File: src/rtl/division_pkg.sv
// division_pkg: shared widths and FSM state codes
// for the sequential restoring divider.
package division_pkg;

    localparam int DIV_DW = 8;
    localparam int DIV_VW = 4;
    localparam int DIV_CW = $clog2(DIV_DW + 1);

    typedef logic [1:0] state_t;

    localparam state_t S_IDLE = 2'd0;
    localparam state_t S_CALC = 2'd1;
    localparam state_t S_DONE = 2'd2;

endpackage

File: src/rtl/division_if.sv
// division_if: start/busy/done handshake and operand
// and result bus of the sequential divider.
interface division_if
    import division_pkg::*;
#(
    parameter int DW = DIV_DW,
    parameter int VW = DIV_VW
);

    logic          start;
    logic [DW-1:0] dividend;
    logic [VW-1:0] divisor;
    logic [DW-1:0] quotient;
    logic [VW-1:0] remainder;
    logic          busy;
    logic          done;
    logic          div_by_zero;

    modport master (
        output start,
        output dividend,
        output divisor,
        input  quotient,
        input  remainder,
        input  busy,
        input  done,
        input  div_by_zero
    );

    modport slave (
        input  start,
        input  dividend,
        input  divisor,
        output quotient,
        output remainder,
        output busy,
        output done,
        output div_by_zero
    );

endinterface

File: src/rtl/division_step.sv
// division_step: one combinational restoring step,
// shift in a dividend bit and subtract if it fits.
module division_step
    import division_pkg::*;
#(
    parameter int VW = DIV_VW
) (
    input  logic [VW:0]   i_part,
    input  logic          i_bit,
    input  logic [VW-1:0] i_dvs,
    output logic [VW:0]   o_part,
    output logic          o_qbit
);

    logic [VW:0] w_trial;
    logic [VW:0] w_dvs;
    logic        w_ge;

    assign w_trial = {i_part[VW-1:0], i_bit};
    assign w_dvs   = {1'b0, i_dvs};
    // The top bit is always clear while a divide
    // runs; folding it in keeps the compare exact.
    assign w_ge    = i_part[VW] | (w_trial >= w_dvs);
    assign o_part  = w_ge ? (w_trial - w_dvs) : w_trial;
    assign o_qbit  = w_ge;

endmodule

File: src/rtl/division_seq.sv
// division_seq: DW/VW unsigned restoring divider,
// one quotient bit per clock, start/busy/done.
module division_seq
    import division_pkg::*;
#(
    parameter int DW = DIV_DW,
    parameter int VW = DIV_VW
) (
    input  logic       clk,
    input  logic       rst_n,
    division_if.slave  bus
);

    localparam int CW = $clog2(DW + 1);

    state_t        r_state;
    logic [CW-1:0] r_cnt;
    logic [DW-1:0] r_dvd;
    logic [VW-1:0] r_dvs;
    logic [VW:0]   r_part;
    logic [DW-1:0] r_quot;
    logic [VW-1:0] r_rem;
    logic          r_busy;
    logic          r_done;
    logic          r_dbz;

    logic [VW:0]   w_next_part;
    logic          w_qbit;
    logic [DW:0]   w_cat;
    logic [DW-1:0] w_shift;
    logic          w_accept;
    logic          w_zero;
    logic          w_last;

    division_step #(
        .VW (VW)
    ) u_step (
        .i_part (r_part),
        .i_bit  (r_dvd[DW-1]),
        .i_dvs  (r_dvs),
        .o_part (w_next_part),
        .o_qbit (w_qbit)
    );

    // Dividend bits leave at the top while quotient
    // bits enter at the bottom of the same register.
    assign w_cat    = {r_dvd, w_qbit};
    assign w_shift  = w_cat[DW-1:0];
    assign w_accept = bus.start &&
                      (r_state == S_IDLE ||
                       r_state == S_DONE);
    assign w_zero   = (bus.divisor == '0);
    assign w_last   = (r_cnt == CW'(1));

    // FSM, step counter, working and result registers
    always_ff @(posedge clk or negedge rst_n) begin
        if (!rst_n) begin
            r_state <= S_IDLE;
            r_cnt   <= '0;
            r_dvd   <= '0;
            r_dvs   <= '0;
            r_part  <= '0;
            r_quot  <= '0;
            r_rem   <= '0;
            r_busy  <= 1'b0;
            r_done  <= 1'b0;
            r_dbz   <= 1'b0;
        end else begin
            r_done <= 1'b0;
            if (w_accept) begin
                if (w_zero) begin
                    r_state <= S_DONE;
                    r_quot  <= '1;
                    r_rem   <= '0;
                    r_dbz   <= 1'b1;
                    r_done  <= 1'b1;
                    r_busy  <= 1'b0;
                end else begin
                    r_state <= S_CALC;
                    r_dvd   <= bus.dividend;
                    r_dvs   <= bus.divisor;
                    r_part  <= '0;
                    r_cnt   <= CW'(DW);
                    r_dbz   <= 1'b0;
                    r_busy  <= 1'b1;
                end
            end else if (r_state == S_CALC) begin
                r_part <= w_next_part;
                r_dvd  <= w_shift;
                r_cnt  <= r_cnt - CW'(1);
                if (w_last) begin
                    r_state <= S_DONE;
                    r_quot  <= w_shift;
                    r_rem   <= w_next_part[VW-1:0];
                    r_busy  <= 1'b0;
                    r_done  <= 1'b1;
                end
            end else if (r_state == S_DONE) begin
                r_state <= S_IDLE;
            end
        end
    end

    assign bus.quotient    = r_quot;
    assign bus.remainder   = r_rem;
    assign bus.busy        = r_busy;
    assign bus.done        = r_done;
    assign bus.div_by_zero = r_dbz;

endmodule

File: src/flat_wrapper.sv
// flat-port wrapper written by rule: the top's interface ports become plain ports
module division_seq_flat import division_pkg::*;
#(
    parameter int DW = DIV_DW,
    parameter int VW = DIV_VW
)
  (clk, rst_n, bus_start, bus_dividend, bus_divisor, bus_quotient, bus_remainder, bus_busy, bus_done, bus_div_by_zero);
  division_if #(.DW(DW), .VW(VW)) bus_i ();
  input  logic clk;
  input  logic rst_n;
  input wire logic [$bits(bus_i.start)-1:0] bus_start;
  input wire logic [$bits(bus_i.dividend)-1:0] bus_dividend;
  input wire logic [$bits(bus_i.divisor)-1:0] bus_divisor;
  output wire logic [$bits(bus_i.quotient)-1:0] bus_quotient;
  output wire logic [$bits(bus_i.remainder)-1:0] bus_remainder;
  output wire logic [$bits(bus_i.busy)-1:0] bus_busy;
  output wire logic [$bits(bus_i.done)-1:0] bus_done;
  output wire logic [$bits(bus_i.div_by_zero)-1:0] bus_div_by_zero;
  assign bus_i.start = bus_start;
  assign bus_i.dividend = bus_dividend;
  assign bus_i.divisor = bus_divisor;
  assign bus_quotient = bus_i.quotient;
  assign bus_remainder = bus_i.remainder;
  assign bus_busy = bus_i.busy;
  assign bus_done = bus_i.done;
  assign bus_div_by_zero = bus_i.div_by_zero;
  division_seq #(.DW(DW), .VW(VW)) u_core (.clk(clk), .rst_n(rst_n), .bus(bus_i));
endmodule
File: config.mk
export PLATFORM = asap7
export DESIGN_NAME = division_seq_flat
export DESIGN_NICKNAME = d
export VERILOG_FILES = /design/src/rtl/division_pkg.sv /design/src/rtl/division_if.sv /design/src/rtl/division_step.sv /design/src/rtl/division_seq.sv /design/src/flat_wrapper.sv
export SDC_FILE = /design/constraint.sdc
export NUM_CORES = 1
export LEC_CHECK = 0
export BUFFER_PORTS_ARGS = -buffer_cell BUFx2_ASAP7_75t_R
export CAP_MARGIN = 5
export CORE_ASPECT_RATIO = 1.1
export CORE_UTILIZATION = 62
export CORNER = TC
export CTS_CLUSTER_SIZE = 40
export DETAILED_ROUTE_END_ITERATION = 16
export PLACE_DENSITY = 0.87
export RECOVER_POWER = 50
export SYNTH_ARGS = -nofsm -noshare
export SYNTH_HDL_FRONTEND = slang
export SYNTH_HIERARCHICAL = 1
export SYNTH_MINIMUM_KEEP_SIZE = 0
export SYNTH_SLANG_ARGS = --single-unit
File: constraint.sdc
# times in ps, capacitances in fF
create_clock -name clk -period 870 [get_ports clk]
set_clock_uncertainty 10 [all_clocks]
set_input_delay 174 -clock clk [delete_from_list [all_inputs] [get_ports clk]]
set_output_delay 174 -clock clk [all_outputs]
set_load 0.5 [all_outputs]
**After elaboration in Yosys (flattened, before gate mapping)**

Cells that the tools add are included.

- Logic and storage cells: 64
- Input port bits: 15
- Flip-flop bits (word level): 38
- Output and inout bits: 15

- Bitwise operators: 2
- Add/subtract/negate cells: 2
- Muxes and demuxes: 31
- Equality and inequality tests: 6
- Reduce and logical (&&, ||, !) cells: 12
- Magnitude comparators: 1

Operator list:

| operator | number |
|---|---|
| two-way mux 8 bit | 7 |
| two-way mux 4 bit | 7 |
| two-way mux 5 bit | 4 |
| two-way mux 2 bit | 5 |
| two-way mux 1 bit | 8 |
| AND reduction 2 bit | 4 |
| greater-or-equal comparator 5 x 4 -> 1 bit | 1 |
| subtractor 5 x 4 -> 5 bit | 1 |
| equality test 4 x 1 -> 1 bit, second input constant | 1 |
| zero test 4 bit | 1 |
| != test 2 bit, second input constant | 2 |
| nonzero test 2 bit | 2 |
| subtractor 4 x 1 -> 4 bit, second input constant | 1 |
| != test 3 x 1 -> 1 bit, second input constant | 1 |
| AND reduction 3 bit | 1 |
| nonzero test 3 bit | 1 |
| equality test 2 x 1 -> 1 bit, second input constant | 1 |
| equality test 2 bit, second input constant | 1 |
| zero test 2 bit | 1 |
| logical AND 1 bit | 1 |
| logical OR 1 bit | 1 |
| NOT 1 bit | 1 |
| OR 1 bit | 1 |

**Longest topological paths before layout**

Gate-level depths: netlist of the first run.

- Depth in word-level cells: 6
- Mapped depth: 9
- Gate-level depth less buffers: 9

**By module**

Netlist of the first run, hierarchy kept.

Modules (own cells, without submodules):

| module | times used | cells an instance | area each (um^2) | sequential area each (um^2) |
|---|---|---|---|---|
| division_seq | 1 | 158 | 25.311 | 14.405 |
| division_step | 1 | 46 | 4.782 | 0.000 |

**Least setup slack after synthesis of the first run**

Ideal clock, no wire load.

- Path type: input to register
- Start point: input bus_divisor[1]
- End point: register u_core.r_part[2]
- Library setup time: 21.6 ps
- Data required time: 838.4 ps
- Slack: 499.5 ps
- Buffers on the path: 1
- Stages on the path: 5
- Arrival time: 338.9 ps
- Path through: OR4x2 -> NAND2x2 -> OA21x2 -> BUFx6f -> AO32x2

- Word-level cells in the longest chain between the ends: 3

Ends and longest elaborated chain:

| what | RTL line | text |
|---|---|---|
| from (decl) | flat_wrapper.sv:13 | `input wire logic [$bits(bus_i.divisor)-1:0] bus_divisor;` |
| zero test 4 bit | division_seq.sv:52 | `assign w_zero = (bus.divisor == '0);` |
| != test 2 bit (no source line) | - |  |
| AND reduction 2 bit (no source line) | - |  |
| to (signal assigned) | division_seq.sv:88 | `r_part <= w_next_part;` |
| to (decl) | division_seq.sv:20 | `logic [VW:0] r_part;` |

No other way between the ends.
A chain may end at the register's enable or synchronous reset.

**Worst setup path after layout of the first run**

- Start point: register u_core.r_state[0]
- End point: register u_core.r_rem[2] (netlist: u_core/bus.remainder[2])

- Word-level cells in the longest chain between the ends: 5
- Elaborated cells between the ends (all ways): 10
- Classes of those cells: eq/ne: 3; mux: 1; reduce/logical: 6

Ends and longest elaborated chain:

| what | RTL line | text |
|---|---|---|
| from (decl) | division_seq.sv:16 | `state_t r_state;` |
| from (signal assigned) | division_seq.sv:58 | `r_state <= S_IDLE;` |
| from (signal assigned) | division_seq.sv:72 | `r_state <= S_DONE;` |
| from (signal assigned) | division_seq.sv:79 | `r_state <= S_CALC;` |
| equality test 2 bit or zero test 2 bit (tied branches) | division_seq.sv:51, division_seq.sv:50 |  |
| logical OR 1 bit | division_seq.sv:50 | `(r_state == S_IDLE \|\|` |
| logical AND 1 bit | division_seq.sv:49 | `assign w_accept = bus.start &&` |
| != test 2 bit (no source line) or nonzero test 2 bit (tied branches) | - |  |
| AND reduction 3 bit (no source line) | - |  |
| to (signal assigned) | division_seq.sv:94 | `r_rem <= w_next_part[VW-1:0];` |
| to (decl) | division_seq.sv:22 | `logic [VW-1:0] r_rem;` |

Parallel ways exist; a longest one is shown, timed or not.

==> flow_summary.yaml, run 1 <==
routing:
  viasPerCell: 6.31
  wl_per_cell_um: 1.55
  antenna_left: 0
  drt_iter0_markers: 66
  drc: 0
  totalWireLength_um: 495
  via_count: 2020
  drt_first_pass_iters: 4
placed_design:
  place_congestion: 0.519
  dp_slack_ps: 465
  io_buffers: 29
  dpl.hpwl_um: 380
  placed_cell_area_sq_um: 34.4
  place_inst: 312
finish:
  final_cell_area_sq_um: 34.9
  drive_above_1_share_pct: 28.0
  fin_cells: 320
  layout_common_cells: "38 x DFFASRHQNx1, 38 x TIEHIx1, 36 x INVx1"
  finish.utilization_pct: 75.4
  final_nets: 283
  antenna_cells: 0
  areaGrowthSynthToFinish_pct: 15.9
sta:
  max_freq_mhz: 2460
  maxSlewViolCount: 0
  setup_ws_ps: 464
  relSlewSlack_pct: 47.1
  rsz0062_at_grt: "false"
  finalHoldViolCount: 0
  tightest_slew_ps: 169
  final.min_clock_period_ps: 406
  hold_ws_ps: 47.8
  fin_crit_sh_pct: 46.7
  finalSetupViolations: 0
  setup_tns_ps: 0
hold_path:
  min_from: "u_core/r_dvd[6]$_DFFE_PN0P_"
  hold_class: "register to register"
  min_to: "u_core/bus.quotient[7]$_DFFE_PN0P_"
  min_path_cells: 1
die:
  rows: 26
  core_area_sq_um: 46.2
  initial_utilization_pct: 65.1
  dieHeight_um: 9.31
  dieArea_sq_um: 80.4
  dieWidth_um: 8.64
  design.portCount: 30
yosys:
  yosysUniqueCellTypes: 37
  synthCells: 204
  ys_ff_latch: 38
  syn_area_per_cell_sq_um: 0.148
  ys_seq_area_share_pct: 47.9
  async_flop_share_pct: 100
  synthFlopType: "DFFASRHQNx1"
  syn_area_sq_um: 30.1
  synth_warnings: 34
status:
  outcome: "finished clean"
clock_network:
  cts_buffers: 5
  cts_tree: "built"
  clockBufferDepth: 2
  cts_setup_buffers: 0
  cts-root-buf: "BUFx2"
  insertion_delay_ps: 54
  cts.clk_slew.worst_paths_ps: 38
  htreeDepth: 2
  hold_buffers: 0
  clock_sinks: 38
  cts_resized: 0
setup_path:
  r2r_slack_ps: 464
  reg2regPathDepth: 4
  arrival_ps: 448
  critPathLaunchType: "register"
  path_class: "register to register"
  required_ps: 911
  r2r_start: "u_core/r_state[0]$_DFFE_PN0P_"
  worstPathMaxFanout: 16
  cp-end-kind: "register"
  worstReg2RegEnd: "u_core/bus.remainder[2]$_DFFE_PN0P_"
flow_run:
  maxCapViolCount: 0
global_routing:
  grt_overflow: 0
  grt_first_pass_wirelength_um: 825
  grt_usage_pct: 8.00
  grt_pass1_vias: 1879
  grt_max_degree: 39
power:
  power_mw: 0.287
  ir_drop_uv: 1620
  p_per_area_nw_per_um2: 8220
  p_leak_nw: 22.2
how the worst max path moves through the flow:
stage                             startpoint                             endpoint  depth (start not counted)
2_1_floorplan                 bus_divisor[1]         u_core/r_part[2]$_DFFE_PN0P_                          5
3_3_place_gp                  bus_divisor[1]          u_core/r_dvd[3]$_DFFE_PN0P_                          5
3_5_place_dp                  bus_divisor[1]          u_core/r_dvd[3]$_DFFE_PN0P_                          5
4_1_cts        u_core/r_state[0]$_DFFE_PN0P_  u_core/bus.remainder[2]$_DFFE_PN0P_                          4
5_1_grt        u_core/r_state[0]$_DFFE_PN0P_  u_core/bus.remainder[2]$_DFFE_PN0P_                          4
6_report       u_core/r_state[0]$_DFFE_PN0P_  u_core/bus.remainder[2]$_DFFE_PN0P_                          4
registers in the layout (all words and copies together) (netlist names):
register,cells
u_core/r_dvd,8
u_core/r_part,5
u_core/bus.done,1
u_core/r_dvs,4
u_core/r_cnt,4
u_core/bus.div_by_zero,1
u_core/bus.quotient,8
u_core/r_state,2
u_core/bus.busy,1
u_core/bus.remainder,4
final cells by class:
cell class	count	area (sq um)
Timing Repair Buffer	29	2.11
Inverter	39	1.75
Clock buffer	5	0.365
Tap cell	52	1.52
Fill cell	233	11.4
Sequential cell	38	14.4
Tie cell	38	1.66
Multi-Input combinational cell	116	12.8
Clock inverter	3	0.248
Yosys cell counts (2+ instances only):
cell / count / area (sq um)
AND2x2: 7 / 0.612
AND3x1: 10 / 0.875
AO21x1: 10 / 0.875
AO22x1: 4 / 0.525
AO22x2: 2 / 0.292
AO32x1: 5 / 0.583
AOI21x1: 10 / 1.17
AOI22x1: 8 / 1.17
BUFx2: 4 / 0.292
BUFx3: 2 / 0.175
BUFx4f: 2 / 0.233
BUFx6f: 2 / 0.292
DFFASRHQNx1: 38 / 14.4
INVx1: 35 / 1.53
INVx2: 4 / 0.233
MAJx2: 2 / 0.262
NAND2x1: 10 / 0.875
NOR2x1: 4 / 0.350
OA211x2: 10 / 1.17
OA21x2: 5 / 0.510
OAI21x1: 5 / 0.583
OR3x1: 7 / 0.612
XNOR2x2: 3 / 0.481
XOR2x2: 2 / 0.321
metal layers:
| layer | share of wire, % | wire, um | GRT usage, % | vias up |
|---|---|---|---|---|
| M1 | - | - | - | 777 |
| M2 | 33 | 164 | 17.0 | 1092 |
| M3 | 52 | 256 | 15.9 | 126 |
| M4 | 10 | 50 | 2.77 | 25 |
| M5 | 4.6 | 23 | 3.57 | 0 |
| M6 | 0 | 0 | 0 | 0 |
| M7 | 0 | 0 | 0 | - |
logic make-up (layout without fill, tap and decap cells):
| family | after synthesis | count (layout) | share of synthesized area (%) |
|---|---|---|---|
| adders and majority gates | 3 | 3 | 1.55 |
| AOI/OAI and AO/OA | 62 | 62 | 24.2 |
| other | 1 | 38 | 0.145 |
| DFF | 38 | 38 | 47.9 |
| buffers and inverters | 49 | 76 | 9.16 |
| and+or+nand+nor | 46 | 46 | 14.4 |
| xor gates and xnor gates | 5 | 5 | 2.66 |
report_power, final:
| part | total [mW] | leakage (nW) | switching, mW | internal (mW) |
|---|---|---|---|---|
| clock | 0.0261 | 0.622 | 0.0185 | 0.00757 |
| sequential | 0.101 | 6.85 | 0.0174 | 0.0835 |
| combinational | 0.160 | 14.7 | 0.0803 | 0.0796 |
worst max-delay path, stage by stage, from the launching register on:
cell and delay [ps]:
DFFASRHQNx1 95, INVx1 54, AND5x1 116, OAI21x1 74, AO22x1 49
(Power assumes the default switching activity.)
==> run 2, diff against run 1 <==
--- a/config.mk
+++ b/config.mk
@@ -8,11 +8,11 @@
 export BUFFER_PORTS_ARGS = -buffer_cell BUFx2_ASAP7_75t_R
 export CAP_MARGIN = 5
 export CORE_ASPECT_RATIO = 1.1
-export CORE_UTILIZATION = 62
+export CORE_UTILIZATION = 52
 export CORNER = TC
 export CTS_CLUSTER_SIZE = 40
 export DETAILED_ROUTE_END_ITERATION = 16
-export PLACE_DENSITY = 0.87
+export PLACE_DENSITY = 0.78
 export RECOVER_POWER = 50
 export SYNTH_ARGS = -nofsm -noshare
 export SYNTH_HDL_FRONTEND = slang
==> constraint.sdc (replaced) <==
# times in ps, capacitances in fF
create_clock -name clk -period 360 [get_ports clk]
set_clock_uncertainty 10 [all_clocks]
set_input_delay 72 -clock clk [delete_from_list [all_inputs] [get_ports clk]]
set_output_delay 72 -clock clk [all_outputs]
set_load 0.5 [all_outputs]
==> run 2 against run 1 <==
  * Combinational power increased by 140%
  * Design area rose by 0.96%
  * Global-route usage fell by 0.91 points
  * Count of clock-buffer cells in the layout is the same
  * Utilization down 13 points
  * Clock power grew 150%
==> flow_summary.yaml, run 2 (synthesis results as in run 1) <==
setup_path:
  cp-end-kind: "register"
  critPathLaunchType: "register"
  slowest_stage: "DFFASRHQNx1"
  cp_cell_sequence: "INVx1 > INVx2 > AND2x2 > FAx1 > XOR2x2 > NOR3x1 > AO21x1 > OR4x1 > AO32x2"
  worstPathMaxFanout: 3
  r2r_start: "u_core/r_dvd[7]$_DFFE_PN0P_"
  reg2regPathDepth: 9
  worstReg2RegEnd: "u_core/r_part[2]$_DFFE_PN0P_"
  path_class: "register to register"
  arrival_ps: 373
  required_ps: 400
  r2r_slack_ps: 27
  max_stage_delay_ps: 71
status:
  outcome: "finished clean"
global_routing:
  grt_first_pass_wirelength_um: 850
  grt_usage_pct: 7.09
  grt_overflow: 0
  grt_pass1_vias: 1949
  grt_max_degree: 39
die:
  dieWidth_um: 9.25
  core_area_sq_um: 56.2
  dieArea_sq_um: 92.3
  dieHeight_um: 9.98
  design.portCount: 30
  rows: 29
  initial_utilization_pct: 53.5
clock_network:
  insertion_delay_ps: 54
  clockBufferDepth: 2
  clock_sinks: 38
  cts_tree: "built"
  cts_buffers: 5
  cts.clk_slew.worst_paths_ps: 40
  hold_buffers: 0
  cts_setup_buffers: 0
  htreeDepth: 2
  cts-root-buf: "BUFx2"
  cts_resized: 0
power:
  p_leak_nw: 22.5
  power_mw: 0.691
  p_per_area_nw_per_um2: 19600
  ir_drop_uv: 4050
routing:
  drc: 0
  drt_first_pass_iters: 2
  via_count: 2076
  drt_iter0_markers: 47
  viasPerCell: 6.35
  wl_per_cell_um: 1.58
  antenna_left: 0
  totalWireLength_um: 518
sta:
  rsz0062_at_grt: "false"
  maxSlewViolCount: 0
  finalHoldViolCount: 0
  setup_tns_ps: 0
  fin_crit_sh_pct: 92.5
  hold_ws_ps: 32.8
  relSlewSlack_pct: 48.3
  tightest_slew_ps: 166
  final.min_clock_period_ps: 333
  finalSetupViolations: 0
  max_freq_mhz: 3000
placed_design:
  place_congestion: 0.504
  io_buffers: 29
  dpl.hpwl_um: 373
hold_path:
  hold_class: "input pin to asynchronous set/reset pin"
finish:
  final_nets: 284
  antenna_cells: 0
  layout_common_cells: "38 x DFFASRHQNx1, 38 x TIEHIx1, 35 x INVx1"
  areaGrowthSynthToFinish_pct: 17.1
  drive_above_1_share_pct: 29.0
flow_run:
  maxCapViolCount: 0
==> run 2: routing by layer <==
| layer | routed length (um) | global-route usage (%) |
|---|---|---|
| M3 | 271 | 15.2 |
| M5 | 22 | 2.83 |
| M2 | 185 | 14.7 |
| M6 | 0 | 0 |
| M4 | 39 | 1.80 |
| M7 | 0 | 0 |
==> run 2: worst max-delay path: cells and delay by family (launching register included) <==
kind,cells,cell delay [ps]
adder cells (fa/ha/maj),1,33
AND/OR/NAND/NOR,3,82
flip-flops,1,71
XOR/XNOR,1,36
buffers and inverters,2,35
AO/OA/AOI/OAI,2,63
==> run 2: worst max path at each step <==
stage,end,start,slack (ps)
after detailed placement,u_core/r_part[2]$_DFFE_PN0P_,u_core/r_dvd[7]$_DFFE_PN0P_,36
after floorplan,u_core/r_part[2]$_DFFE_PN0P_,u_core/r_dvd[7]$_DFFE_PN0P_,45
after CTS,u_core/r_part[2]$_DFFE_PN0P_,u_core/r_dvd[7]$_DFFE_PN0P_,29
final,u_core/r_part[2]$_DFFE_PN0P_,u_core/r_dvd[7]$_DFFE_PN0P_,27
after global placement,u_core/r_part[2]$_DFFE_PN0P_,u_core/r_dvd[7]$_DFFE_PN0P_,40
after global routing,u_core/r_part[2]$_DFFE_PN0P_,u_core/r_dvd[7]$_DFFE_PN0P_,21
==> run 2: power breakdown <==
| part | internal [mW] | switching, mW | leakage, nW |
|---|---|---|---|
| logic | 0.193 | 0.191 | 15.0 |
| registers | 0.202 | 0.0420 | 6.85 |
| clock network | 0.0181 | 0.0459 | 0.622 |
==> run 2: metrics by stage <==
step	area (sq um)	util (%)	std cells	worst slack, ps
2_1_floorplan	31.7	-	241	45.2
3_3_place_gp	34.6	61.6	319	39.7
3_5_place_dp	34.6	61.6	319	35.7
4_1_cts	35.2	62.6	327	28.8
5_1_grt	35.2	62.6	327	21.1
6_report	35.2	62.6	327	27.1
==> run 2: area by class of cell <==
type	count	area, sq um
well taps	58	1.69
repair buffers	30	2.20
inverters	39	1.76
clock buffers	5	0.365
multi-input cells	116	12.9
flip-flops and latches	38	14.4
tie cells	38	1.66
clock inverters	3	0.248
fillers	312	21.0
